[src/rtl/control_sequencer.sv]
// Multicycle ARM-style control sequencer: registered state, combinational next state,
// memory-wait timeout with abort, and registered instruction-boundary pulses.
module control_sequencer #(
   parameter int STATE_W     = 7,
   parameter int IR_W        = 32,
   parameter int MOC_TIMEOUT = 15,
   parameter int CNT_W       = 4
) (
   input  logic               clk,
   input  logic               reset_n,
   input  logic               moc,
   input  logic               cond,
   input  logic [IR_W-1:0]    ir,
   output logic [STATE_W-1:0] state,
   output logic [STATE_W-1:0] next_state,
   output logic               fetch_done,
   output logic               instr_done,
   output logic               mem_abort
);

   typedef enum logic [STATE_W-1:0] {
      S_IDLE      = STATE_W'(0),
      S_FETCH1    = STATE_W'(1),
      S_FETCH2    = STATE_W'(2),
      S_IWAIT     = STATE_W'(3),
      S_DECODE    = STATE_W'(4),
      S_DP_REG    = STATE_W'(5),
      S_DP_IMM    = STATE_W'(6),
      S_BRANCH    = STATE_W'(7),
      S_LINK      = STATE_W'(8),
      S_ADDR_IU   = STATE_W'(33),
      S_LDREQ     = STATE_W'(34),
      S_MWAIT     = STATE_W'(35),
      S_XFER      = STATE_W'(36),
      S_ADDR_RD   = STATE_W'(37),
      S_WB_UP     = STATE_W'(39),
      S_ADDR_POST = STATE_W'(40),
      S_STREQ     = STATE_W'(44),
      S_ADDR_ID   = STATE_W'(46),
      S_ADDR_RU   = STATE_W'(47),
      S_WB_DN     = STATE_W'(49),
      S_ABORT     = STATE_W'(62)
   } state_t;

   localparam logic [STATE_W-1:0] C_LAST_INSTR = STATE_W'(61);
   localparam logic [CNT_W-1:0]   C_LIMIT      = CNT_W'((MOC_TIMEOUT > 0) ? MOC_TIMEOUT - 1 : 0);
   localparam logic               C_TO_EN      = (MOC_TIMEOUT > 0);

   state_t           r_state;
   state_t           w_next;
   logic [CNT_W-1:0] r_cnt;
   logic             r_fetch_done;
   logic             r_instr_done;
   logic             r_mem_abort;
   logic             w_wait;
   logic             w_timeout;
   logic             w_retire;
   logic             w_unused_ir;

   // Decode field D = ir[27:25] plus P/U bits select the first execute state.
   function automatic state_t f_decode(input logic [IR_W-1:0] i_ir);
      state_t v_s;
      v_s = S_IDLE;
      case (i_ir[27:25])
         3'b000:  v_s = S_DP_REG;
         3'b001:  v_s = S_DP_IMM;
         3'b101:  v_s = i_ir[24] ? S_LINK : S_BRANCH;
         3'b010: begin
            if (!i_ir[24]) v_s = S_ADDR_POST;
            else           v_s = i_ir[23] ? S_ADDR_IU : S_ADDR_ID;
         end
         3'b011: begin
            if (!i_ir[24]) v_s = S_ADDR_POST;
            else           v_s = i_ir[23] ? S_ADDR_RU : S_ADDR_RD;
         end
         default: v_s = S_IDLE;
      endcase
      return v_s;
   endfunction

   // Post-indexed transfers always write back; pre-indexed only when W is set.
   function automatic state_t f_after_xfer(input logic [IR_W-1:0] i_ir);
      state_t v_s;
      v_s = S_IDLE;
      if (!i_ir[24] || i_ir[21]) v_s = i_ir[23] ? S_WB_UP : S_WB_DN;
      return v_s;
   endfunction

   assign w_unused_ir = ^ir;
   assign w_wait      = ((r_state == S_IWAIT) || (r_state == S_MWAIT)) && !moc;
   assign w_timeout   = C_TO_EN && w_wait && (r_cnt == C_LIMIT);

   always_comb begin
      w_next = S_IDLE;
      case (r_state)
         S_IDLE:      w_next = S_FETCH1;
         S_FETCH1:    w_next = S_FETCH2;
         S_FETCH2:    w_next = S_IWAIT;
         S_IWAIT:     w_next = moc ? S_DECODE : S_IWAIT;
         S_DECODE:    w_next = cond ? f_decode(ir) : S_IDLE;
         S_DP_REG,
         S_DP_IMM:    w_next = S_IDLE;
         S_LINK:      w_next = S_BRANCH;
         S_BRANCH:    w_next = S_IDLE;
         S_ADDR_IU,
         S_ADDR_ID,
         S_ADDR_RU,
         S_ADDR_RD,
         S_ADDR_POST: w_next = ir[20] ? S_LDREQ : S_STREQ;
         S_LDREQ,
         S_STREQ:     w_next = S_MWAIT;
         S_MWAIT:     w_next = moc ? S_XFER : S_MWAIT;
         S_XFER:      w_next = f_after_xfer(ir);
         S_WB_UP,
         S_WB_DN:     w_next = S_IDLE;
         S_ABORT:     w_next = S_IDLE;
         default:     w_next = S_IDLE;
      endcase
      // moc has already won inside w_wait, so a timeout only overrides a self-loop.
      if (w_timeout) w_next = S_ABORT;
   end

   assign w_retire = (w_next == S_IDLE) && (r_state >= S_DECODE) && (r_state <= C_LAST_INSTR);

   always_ff @(posedge clk or negedge reset_n) begin
      if (!reset_n) begin
         r_state      <= S_IDLE;
         r_cnt        <= '0;
         r_fetch_done <= 1'b0;
         r_instr_done <= 1'b0;
         r_mem_abort  <= 1'b0;
      end else begin
         r_state      <= w_next;
         r_cnt        <= (C_TO_EN && w_wait) ? r_cnt + CNT_W'(1) : '0;
         r_fetch_done <= (r_state == S_IWAIT) && (w_next == S_DECODE);
         r_instr_done <= w_retire;
         r_mem_abort  <= (w_next == S_ABORT) && (r_state != S_ABORT);
      end
   end

   assign state      = r_state;
   assign next_state = w_next;
   assign fetch_done = r_fetch_done;
   assign instr_done = r_instr_done;
   assign mem_abort  = r_mem_abort;

endmodule

[config.mk]
export PLATFORM = ihp-sg13g2
export DESIGN_NAME = control_sequencer
export DESIGN_NICKNAME = d
export VERILOG_FILES = /design/src/rtl/control_sequencer.sv
export SDC_FILE = /design/constraint.sdc
export NUM_CORES = 1
export LEC_CHECK = 0
export BUFFER_PORTS_ARGS = -buffer_cell sg13g2_buf_2
export CORE_AREA = 18 18 81 84
export DETAILED_ROUTE_END_ITERATION = 10
export DIE_AREA = 0 0 99 102
export GPL_TIMING_DRIVEN = 1
export PLACE_DENSITY = 0.72
export SLEW_MARGIN = 30
export SYNTH_ARGS = -nofsm -noshare
export SYNTH_HDL_FRONTEND = slang
export SYNTH_SLANG_ARGS = --single-unit
[constraint.sdc]
create_clock -name clk -period 1.7 [get_ports clk]
set_clock_uncertainty 0.15 [all_clocks]
set_input_delay 0.255 -clock clk [delete_from_list [all_inputs] [get_ports clk]]
set_output_delay 0.255 -clock clk [all_outputs]
set_load 0.02 [all_outputs]
Word level (Yosys, flattened, before mapping)
Cells that the tools add are included.
{"block": "classes", "add_sub_neg": 1, "order_cmp": 2, "eq_ne": 22, "n_mux": 15, "n_reduce_logical": 15}
{"cell": "== test 7 x 6 -> 1 bit (second input constant)", "n": 10}
{"cell": "case mux 7 bit (10 select lines)", "n": 1}
{"cell": "case mux 6 bit (5 select lines)", "n": 1}
{"cell": "two-way mux 4 bit", "n": 7}
{"cell": "== test 7 x 2 -> 1 bit (second input constant)", "n": 2}
{"cell": "== test 7 x 3 -> 1 bit (second input constant)", "n": 2}
{"cell": "logical NOT 7 bit", "n": 2}
{"cell": "two-way mux 7 bit", "n": 2}
{"cell": "== test 7 x 1 -> 1 bit (second input constant)", "n": 1}
{"cell": "== test 7 x 4 -> 1 bit (second input constant)", "n": 1}
{"cell": ">= comparator 7 x 3 -> 1 bit (second input constant)", "n": 1}
{"cell": "<= comparator 7 x 6 -> 1 bit (second input constant)", "n": 1}
{"cell": "inequality test 7 x 6 -> 1 bit (second input constant)", "n": 1}
{"cell": "== test 3 x 2 -> 1 bit (second input constant)", "n": 2}
{"cell": "logical AND 1 bit", "n": 6}
{"cell": "two-way mux 3 bit", "n": 2}
{"cell": "two-way mux 6 bit", "n": 1}
{"cell": "two-way mux 5 bit", "n": 1}
{"cell": "OR reduction 5 bit", "n": 1}
{"cell": "adder 4 x 1 -> 4 bit (second input constant)", "n": 1}
{"cell": "== test 4 bit (second input constant)", "n": 1}
{"cell": "== test 3 x 1 -> 1 bit (second input constant)", "n": 1}
{"cell": "== test 3 bit (second input constant)", "n": 1}
{"cell": "logical NOT 3 bit", "n": 1}
{"cell": "3 further kinds", "n": 5}
{"block": "totals", "reg_bits": 14, "input_bits": 36}

Depth between registers and ports, before layout
Gate-level depths: netlist of the first run.
{"block": "depth", "word_depth": 9, "ltp_mapped": 6, "mapped_depth_nobuf": 5}

Worst setup path after synthesis of the first run
No wires, ideal clock.
{"block": "synth_path", "path_kind": "reg-to-output", "startpoint": "reg r_state[3] (netlist: state[3])", "endpoint": "out next_state[2]", "arrival_ns": 1.033, "required_time_ns": 1.295, "setup_slack_ns": 0.262, "path_stages_with_launch": 7, "path_cell_list": "dfrbpq_1 buf_16 nand2b_2 nor4_2 nand4_1 and2_1 nand4_1"}
{"block": "synth_between", "elab_chain_cells": 5}
{"item": "start, declared", "line": "49", "source": "state_t r_state;"}
{"item": "start signal, assigned", "line": "133", "source": "r_state <= w_next;"}
{"item": "parallel branches: the longest is 4 deep, another holds case mux 7 bit (10 select lines)"}
{"item": "two-way mux 7 bit (*)", "line": "120", "source": "if (w_timeout) w_next = S_ABORT;"}
{"item": "end, declared", "line": "15", "source": "output logic [STATE_W-1:0] next_state,"}
Mark *: on every way between the ends.

Worst setup path in the final report of the first run
{"block": "layout_path", "startpoint": "reg r_state[0] (netlist: state[0])", "endpoint": "out next_state[0]"}
Same word-level chain as after synthesis.

==> results.txt, run 1 <==
The leakage power was 138 nW; the sequential share of power was 48.7%. Floorplan row count: 17. For the number of nets in the final layout, the log shows 183.

The count of buffers added on input and output ports is 25. The highest achievable clock rate was 620 MHz. The H-tree depth reported by CTS is 1, and the hold slack is 147 ps. The mean post-synth cell area is 15.2 um2, and the cell area after layout is 1930 um2.

The die covers 10100 um2. For the total via count in the routed design, the log shows 857. At the pin with the least slew margin, the transition time is 210 ps. STA classifies the critical path startpoint as a register. For this block, wires on Metal2 add up to 2010 um. The flow ran to the end, and the final reports show no timing, DRC or antenna violations. The ratio of cells with drive above 1 in the final layout was 30.1%; the synthesized flop and latch total was 13. For this design the top-level I/O count stands at 53. The post-detailed-routing wire length came out at 3390 um. The maximum net fanout on the critical path is 6, and the final number of max-transition violations is 0. The count of cells along the worst register-to-register path is 6. The clock latency of the later-clocked register in the worst-skew pair was 170 ps; the layout overhead on the synthesized area was 23.3%. The tree is rooted in a buf_2. The final sum of negative setup slack was 0 ps; the combinational group share of total power was 42.7%.

Detailed routing placed a total of 1300 um of wire on Metal3. In this run the cell area of the synthesized design comes to 1570 um2. The cell accounting for the most synthesized area is dfrbpq_1.

IR analysis of the VDD net gives a maximum drop of 0.00465 V. The congestion estimate from routability-driven global placement came to 0.525. Dividing the detail-routed wire length by the instance count gives 23.2 um.

By area the synthesized netlist is led by dfrbpq_1 (41%), nor2b_1 (5.2%), o21ai_1 (5.2%). The core area is 4010 um2, and the share of the synthesized area in the top cell type is 40.6%. Setup repair after global routing left no endpoint under its margin.

Synthesis instantiated 28 different standard cells from the library. The sequential element share of the synthesized area was 40.6%; the power density of the placed cells was 577 nW/um2. The horizontal extent of the die came out at 99 um. The tools report the final count of hold timing violations as 0. Buffers inserted during clock tree synthesis total 3. The layout has 249 filler cells. 0 antenna diodes ended up in the layout.

After clock tree synthesis, the clock-pin slew on the worst setup and hold paths is 70 ps. For the worst setup path, the data arrival time is 1210 ps. The worst setup path is of the reg -> out kind.

Once detailed placement completed, the half-perimeter wirelength came to 2760 um. The tools report the max-fanout violation count as 0. The floorplan die height is 102 um, and the pin count of the biggest net entering global routing is 9. Summed over all layers, the global routing overflow is 0. The required time at the endpoint of the critical path is 1290 ps, and the initial antenna violation count is 0. Setup violations remaining at the end of the flow were counted as 0. The Yosys warning count was 1. The endpoint class of the critical path was an output pin. The clock network accounts for 8.5% of the total power. The hold-fix buffer count after cts is 0.

TritonCTS built the clock tree. The maximum count of clock buffers along a single path is 2. In the routed layout, each cell is associated on average with a via count of 5.87.

In this run switching power makes up 31.5% of total power. The run gives 0 as the max-cap check violation count. During tapcell insertion the tool placed 0 well taps. After layout, the worst path uses 94.9% of the clock period. The tools report the number of design-rule violations left by the first detailed-router iteration as 48. Iteration count of the initial detailed-routing pass: 4. The placed instances occupy a cell area of 1770 um2.

The internal power is 763 uW, and the initial core utilization is 39.1%. The total clock sinks is 13. Number of global-route vias before repair: 789. The count of nets left with antenna violations once routing finished came out at 0. In the synthesized netlist, the number of instances is 103. After detailed routing, the Metal4 layer carries 81 um of wire.

Class of the tightest hold or removal check: in -> async. In this run the tightest slew margin relative to its limit is 91.6%. The minimum clock period after layout was 1610 ps. Global routing used 4.48% of the available tracks.

After detailed routing, the number of remaining DRC violations is 0. The net switching power was 351 uW; the wire length of the first global-routing pass was 5050 um.
## final timing paths
kind | from | end | slack [ps]
worst max register to register | state[3]$_DFF_PN0_ | instr_done$_DFF_PN0_ | 360
max in group asynchronous | reset_n | instr_done$_DFF_PN0_ | 970
worst min register to register | state[5]$_DFF_PN0_ | fetch_done$_DFF_PN0_ | 170
worst max-delay path | state[0]$_DFF_PN0_ | next_state[0] | 90
min in group clk | moc | r_cnt[0]$_DFF_PN0_ | 150
worst min-delay path | reset_n | state[3]$_DFF_PN0_ | 150
## routing by layer
metal   global-route usage (%)  part of all wire (%)  vias up
Metal1                       -                     -      454
Metal2                    12.5                    59      383
Metal3                    6.13                    38       20
Metal4                       0                   2.4        0
Metal5                       0                     0        -
## metrics by stage
stage          total power, mW  util [%]  std cells  setup WS [ps]
6_report                  1.11      48.2        146           86.4
2_1_floorplan            0.799         -        104            262
5_1_grt                   1.18      48.2        146           1.37
3_3_place_gp             0.934      44.2        130            180
4_1_cts                   1.04      45.0        134           7.47
3_5_place_dp             0.948      44.2        130            170
## power groups by stage
| stage | combinational (mW) | sequential, mW | clock, mW |
|---|---|---|---|
| 2_1_floorplan | 0.229 | 0.569 | 0 |
| 3_3_place_gp | 0.385 | 0.549 | 0 |
| 3_5_place_dp | 0.396 | 0.551 | 0 |
| 4_1_cts | 0.397 | 0.543 | 0.0984 |
| 5_1_grt | 0.520 | 0.547 | 0.108 |
| 6_report | 0.476 | 0.543 | 0.0951 |
## critical path, stage by stage, from the launching register on
cell      delay, ps
dfrbpq_2        220
or2_1           160
nor4_2          210
nand4_1         150
nand3_1          90
and2_2          130
buf_8            80
## registers in the layout (all words and copies together) (netlist names)
register and flops:
instr_done 1, state 6, fetch_done 1, mem_abort 1, r_cnt 4
## layout by cell type (no fill, tap or decap), types with 4 or more instances in the layout
master / netlist / layout
inv_1: 5 / 6
nand2b_1: 7 / 7
nand3_1: 7 / 7
nor4_2: 3 / 4
o21ai_1: 9 / 9
nor2_1: 7 / 7
buf_2: 0 / 29
dfrbpq_1: 13 / 7
nor2b_1: 9 / 9
buf_1: 2 / 14
nand4_1: 4 / 4
nand2_1: 6 / 6
dfrbpq_2: 0 / 6
## Yosys cell counts
master    instances
buf_1             2
xor2_1            3
and2_1            3
nor4_2            3
nand3_1           7
nand2b_2          2
a21o_1            1
nor3_1            1
nand4_1           4
nand3b_1          3
a221oi_1          1
xnor2_1           2
nor2b_1           9
a22oi_1           3
buf_16            1
o21ai_1           9
tielo             1
or2_1             2
nor2_1            7
nand2_1           6
or3_2             1
nor4_1            2
nand2b_1          7
a21oi_1           3
inv_1             5
dfrbpq_1         13
and3_1            1
or3_1             1
## cell type report
class | count | area (um2) | share of cell area, %
multi-input combinational | 81 | 849 | 43.9
sequential | 13 | 648 | 33.5
timing repair buffer | 41 | 361 | 18.7
clock buffer | 3 | 27.2 | 1.41
inverter | 5 | 27.2 | 1.41
tie | 2 | 14.5 | 0.751
clock inverter | 1 | 5.44 | 0.282
## kinds of logic (layout without fill, tap and decap cells)
| kind of cell | after synthesis | count (layout) | share of synthesized area [%] |
|---|---|---|---|
| DFF | 13 | 13 | 40.6 |
| buffers and inverters | 8 | 50 | 5.56 |
| AOI/OAI and AO/OA | 17 | 17 | 10.8 |
| other | 1 | 2 | 0.463 |
| xor gates and xnor gates | 5 | 5 | 4.63 |
| and+or+nand+nor | 59 | 59 | 38.0 |
## what timing repair did
item / CTS / global route
hold endpoints to repair: 0 / 0
setup buffers: 0 / 12
endpoints found under the setup margin: 1 / 3
gates resized for setup: 0 / 10
cloned: 0 / 0
pin swaps: 1 / 4
No activity file was read; power rests on OpenSTA's default activity.
==> run 2: changes to the inputs <==
- CTS_BUF_LIST: not set -> sg13g2_buf_8
==> run 2 against run 1 <==
Effect of this change:
- critical path depth rose by 1
- register-to-register slack got worse by 50 ps
- maximum frequency up 0.95%
- clock-buffer cell count unchanged
- critical endpoint is now next_state[2]
- highest routed layer unchanged
==> results.txt, run 2 (synthesis results as in run 1) <==
Hold is met by 178 ps. Horizontal extent of the die: 99 um. The HPWL after detailed placement is 2760 um.

The number of hold buffers added after CTS was 0. For this run, the total global-route usage over all layers was measured as 4.66%. Root cell of the clock tree: buf_8. In this run the vertical extent of the chip is 102 um. The worst setup path is launched from a register.

Relative to the synthesized area, the layout overhead comes to 19.9%. The first global-routing pass estimated 5140 um of wire. The floorplan has 17 rows.

IR analysis of the VDD net gives a maximum drop of 0.00463 V. The logs give 784 for the number of global-route vias before repair and 0 for the max-cap check violation count. The ratio of cells with drive above 1 in the final layout is 25.5%, and the via-per-instance ratio is 5.97.

The count of inserted antenna diode cells is 0. The core area is 4010 um2. The final count of hold timing violations was 0. The final sum of negative setup slack is 0 ps. After detailed routing, the number of remaining DRC violations is 0. Count of port buffers added during placement: 25. The TritonCTS buffer count was 3.

The total setup violations reported at the end of the flow was 0. Initial antenna violation count: 0. Relative slew slack: 91.1%. TritonCTS built the clock tree.

The flow ran to the end, and the final reports show no timing, DRC or antenna violations. The routed layout has 818 vias. At the worst endpoint, the arrival time is 1190 ps. The detail route stage leaves a number of antenna-violating nets equal to 0. Once the floorplan was initialized, standard cells occupied 39.1% of the core. H-tree depth reported by CTS: 1. The tools report the highest achievable clock rate as 626 MHz.

Counting along the longest clock path gives a buffer depth of 2. The final number of max-transition violations was 0; the final weighted congestion in routability-driven placement was 0.525. Setup repair after global routing left no endpoint under its margin. The min-delay analysis places its worst path in the category reg -> reg.

The number of filler cells placed in the layout is 253, and the leakage power is 140 nW. The design received a total of 0 well taps at floorplan. The floorplan die area is 10100 um2. The transition time at the pin with the least slew margin works out to 222 ps.

The clock period could shrink to 1600 ps. Of all nets on the critical path, the largest fanout is 8. The tools report the pin count of the biggest net entering global routing as 9. Leaving out fill and tap cells, the most frequent cell in the layout is buf_2.

In this run the power density over the cells is 614 nW/um2. The classification of the worst setup path is reg -> out. The run gives 53 as the top-level I/O count. For this run, the post-layout net count is 174. In this run, the number of DRC markers left after iteration 0 of detailed routing was 58. In the finished design, the share of the clock period the worst path needs comes to 94.0%.

The total clock sinks was 13; the max-fanout violation count was 0. The first TritonRoute pass finished after 4 iterations. The later pin in the worst-skew pair is clocked with a latency of 130 ps. STA classifies the critical path endpoint as an output pin. The final routed wire length divided by cell count is 24.2 um, and the clock transition at the registers of the reported paths is 30 ps. For the worst setup path, the data required time is 1290 ps. The final layout contains routed wiring with a total length of 3320 um.

The sum of overflow across all layers after global routing is 0. The register with the most flip-flops in the layout has 6 of them. The library cells used most frequently in the layout, excluding fill and tap cells, are buf_2 (25), dfrbpq_1 (13), nor2b_1 (9), o21ai_1 (9).
-- run 2: repair_timing --
item                                    4_1_cts  5_1_grt
hold endpoints to repair                      0        0
endpoints found under the setup margin        0        2
setup buffers                                 0        3
resized for setup                             0        1
-- run 2: worst paths after layout --
path | from | to | slack, ps | cells after the start
setup / recovery | state[3]$_DFF_PN0_ | next_state[2] | 100 | 7
hold / removal | r_cnt[0]$_DFF_PN0_ | r_cnt[0]$_DFF_PN0_ | 180 | 1
setup reg to reg | state[3]$_DFF_PN0_ | instr_done$_DFF_PN0_ | 310 | 6
hold reg to reg | r_cnt[0]$_DFF_PN0_ | r_cnt[0]$_DFF_PN0_ | 180 | 1
max in group asynchronous | reset_n | state[1]$_DFF_PN0_ | 910 | 2
min in group asynchronous | reset_n | r_cnt[0]$_DFF_PN0_ | 200 | 1
-- run 2: area by class of cell --
class	count	area [um2]	area share, %
Clock buffer	3	70.8	3.76
Multi-Input combinational cell	81	847	45.1
Timing Repair Buffer	32	278	14.8
Sequential cell	13	637	33.9
Inverter	5	27.2	1.45
Clock inverter	1	5.44	0.290
Tie cell	2	14.5	0.772
-- run 2: report_power, final --
part           switching [mW]  internal (mW)  total, mW
combinational           0.230          0.171      0.401
sequential             0.0500          0.499      0.548
clock                  0.0724          0.132      0.204
-- run 2: layer usage --
metal / global-route usage (%) / up-vias / wire (um)
Metal1: - / 435 / -
Metal2: 13.3 / 355 / 1910
Metal3: 6.13 / 28 / 1290
Metal4: 0 / 0 / 126
Metal5: 0 / - / 0
-- run 2: critical path, cell delays in order, from the launching register on --
cell      delay [ps]
dfrbpq_1         230
buf_1            130
and3_1           100
a221oi_1         110
or3_1            150
and2_1            90
nand4_1          110
buf_2            140
-- run 2: stage by stage --
step	setup WS [ps]	cells	util (%)	cell area, um2	total power [mW]
2_1_floorplan	262	104	-	1570	0.799
3_3_place_gp	180	130	44.2	1770	0.934
3_5_place_dp	170	130	44.2	1770	0.948
4_1_cts	23.5	134	46.1	1850	1.15
5_1_grt	16.3	137	46.9	1880	1.22
6_report	102	137	46.9	1880	1.15
==> run 3: changes to the inputs <==
--- a/constraint.sdc
+++ b/constraint.sdc
@@ -3,3 +3,3 @@
 set_input_delay 0.255 -clock clk [delete_from_list [all_inputs] [get_ports clk]]
 set_output_delay 0.255 -clock clk [all_outputs]
-set_load 0.02 [all_outputs]
+set_load 0.005 [all_outputs]
==> run 3 against run 2 <==
Effect of this change:
- sequential cell count did not move
- die area did not move
- combinational power fell by 16%
- via count fell by 3.9%
- total power fell by 5.9%
- final area fell by 1.7%
- final cell count fell by 2.2%
- routed wire length fell by 4.1%
- global-route usage barely moved
- largest cell class unchanged
- largest power group unchanged
==> results.txt, run 3 (synthesis results as in run 1) <==
The initialized floorplan defines 17 standard-cell rows. At the end of routability-driven placement, the weighted congestion stood at 0.525. Across the run, the number of max-cap violations was 0. The startpoint identified for the worst hold timing path is r_cnt[0]$_DFF_PN0_. For the number of global-route vias before repair, the log shows 841. The first routing iteration left 59 violations. The routed design has 3180 um of wire. The top-level I/O count is 53. Once the clock tree was built, the setup fixing pass inserted 0 buffers. The required time at the endpoint of the critical path was 1290 ps; the leakage power was 142 nW.

The wire-length estimate of the detail-placed layout is 2690 um. Counting cells, the worst reg-to-reg path comes to 6. The tools report the total clock sinks as 13. The post-route netlist has 25.4% of its cells at a drive strength greater than 1. The detailed-routing wirelength on Metal2 was 1870 um; the hold path depth was 1.

The wire length of the first global-routing pass is 5230 um, and the hold-fix buffer count after cts is 0. The max-fanout violation count came out at 0. For the final count of hold timing violations, the log shows 0. The run gives 90.9% as the relative slew slack. From left edge to right edge, the die measures 99 um. TritonCTS built the clock tree.

In this run the power density over the cells is 588 nW/um2. Total setup violations reported at the end of the flow: 0. The initial core utilization was 39.1%; the count of inserted antenna diode cells was 0. The run gives 0 as the final number of max-transition violations. Clock-pin slew was measured on the worst setup and hold paths at 30 ps.

The initial antenna violation count was 0; the layout overhead on the synthesized area was 17.8%. Hold timing on the final database bottoms out at a slack of 182 ps. The footprint of the multi-input gates came out at 836 um2.

The clock reaches the later pin of the worst-skew pair after 130 ps. The tools report the TritonCTS buffer count as 3. The run gives 1 as the H-tree depth reported by CTS. The maximum net fanout on the critical path was 8. The fraction of the cycle the final worst path needs is 93.9%. Before antenna repair, the detailed router went through 4 iterations. The floorplan die height works out to 102 um.

The logs give 0 for the count of cells resized by post-cts repair and 0.00230 V for the peak supply drop. The design draws 1.09 mW. In this run the deepest clock path goes through 2 buffers. The kind of start point of the critical path is a register.

The tools report the number of nets in the final layout as 171. For the sum of overflow across all layers after global routing, the log shows 0. The capturing point of the worst reg2reg path is instr_done$_DFF_PN0_. In the detailed route, the total length drawn on Metal4 is 22 um. At the worst endpoint, the arrival time is 1190 ps. The tools report the tapcell count as 0. The run finished with clean final reports. Worst hold path endpoint: r_cnt[0]$_DFF_PN0_. Based on the critical path, the design can be clocked at up to 626 MHz.

The tools report the wire length on Metal3 as 1300 um. The class of the tightest hold or removal check was reg -> reg. After detailed routing, the number of remaining DRC violations is 0. In the layout the commonest cells are buf_2 (25), dfrbpq_1 (13), nor2b_1 (9), o21ai_1 (9).

For the pin with the worst max-slew slack, the measured transition is 229 ps. The worst path needs 1600 ps of the cycle, external delays included. The pin count of the biggest net entering global routing is 9, and the via-per-instance ratio is 5.87.

Registers take 637 um2. For this block, the via count after detailed routing is 786. The endpoint class of the critical path was an output pin. The die covers 10100 um2. The most common cell after layout, fill and taps aside is buf_2. Dividing the detail-routed wire length by the instance count gives 23.8 um. Setup total negative slack on the finished layout was measured at 0 ps. The count of nets left with antenna violations once routing finished came out at 0. In this run the critical register-to-register path is launched from state[3]$_DFF_PN0_.

The setup path with the least slack is of type reg -> out. The count of port buffers added during placement came out at 25. Setup repair after global routing left no endpoint under its margin. The core area is 4010 um2. The layout has 259 filler cells. CTS placed an instance of buf_8 at the clock tree root. In the global route stage, overall resource usage came out at 4.62%. Setup slack on the worst reg-to-reg path comes out at 300 ps.

The register with the most flip-flops in the layout has 6 of them.
## run 3: changes by cell type in the layout (fill, tap and decap cells not counted)
cell | before | now
nor4_1 | 1 | 2
nor4_2 | 4 | 3
buf_1 | 7 | 4
## run 3: layout make-up
class | count | share of cell area [%]
multi-input cells | 81 | 45.3
flip-flops and latches | 13 | 34.5
repair buffers | 29 | 13.9
clock buffers | 3 | 3.83
inverters | 5 | 1.47
tie cells | 2 | 0.786
clock inverters | 1 | 0.295
## run 3: per-stage QoR
stage	cell area (um2)	std cells	utilization (%)	worst slack [ps]
after global routing	1850	134	46.1	7.41
after floorplan	1570	104	-	361
after CTS	1850	134	46.1	57.8
after detailed placement	1770	130	44.2	206
final	1850	134	46.1	104
after global placement	1770	130	44.2	204
## run 3: per-layer routing
layer | GRT usage, % | share of wire (%)
Metal4 | 0 | 0.69
Metal2 | 12.9 | 59
Metal5 | 0 | 0
Metal3 | 6.28 | 41
## run 3: how the worst max path moves through the flow
| stage | from | endpoint | slack, ps | depth (start not counted) |
|---|---|---|---|---|
| 2_1_floorplan | state[3]$_DFF_PN0_ | next_state[2] | 360 | 6 |
| 4_1_cts | state[1]$_DFF_PN0_ | next_state[0] | 60 | 6 |
| 3_5_place_dp | moc | next_state[2] | 210 | 8 |
| 5_1_grt | state[1]$_DFF_PN0_ | next_state[0] | 7 | 6 |
| 3_3_place_gp | state[1]$_DFF_PN0_ | next_state[0] | 200 | 6 |
| 6_report | state[3]$_DFF_PN0_ | next_state[2] | 100 | 7 |
## run 3: power by group
part,total (mW),internal (mW),switching [mW]
registers,0.547,0.498,0.0481
clock network,0.202,0.132,0.0698
logic,0.337,0.166,0.171
## run 3: worst max-delay path, stage by stage, from the launching register on
cell and delay, ps:
dfrbpq_1 240, buf_1 130, and3_1 110, a221oi_1 110
or3_1 150, and2_1 100, nand4_1 120, buf_2 120
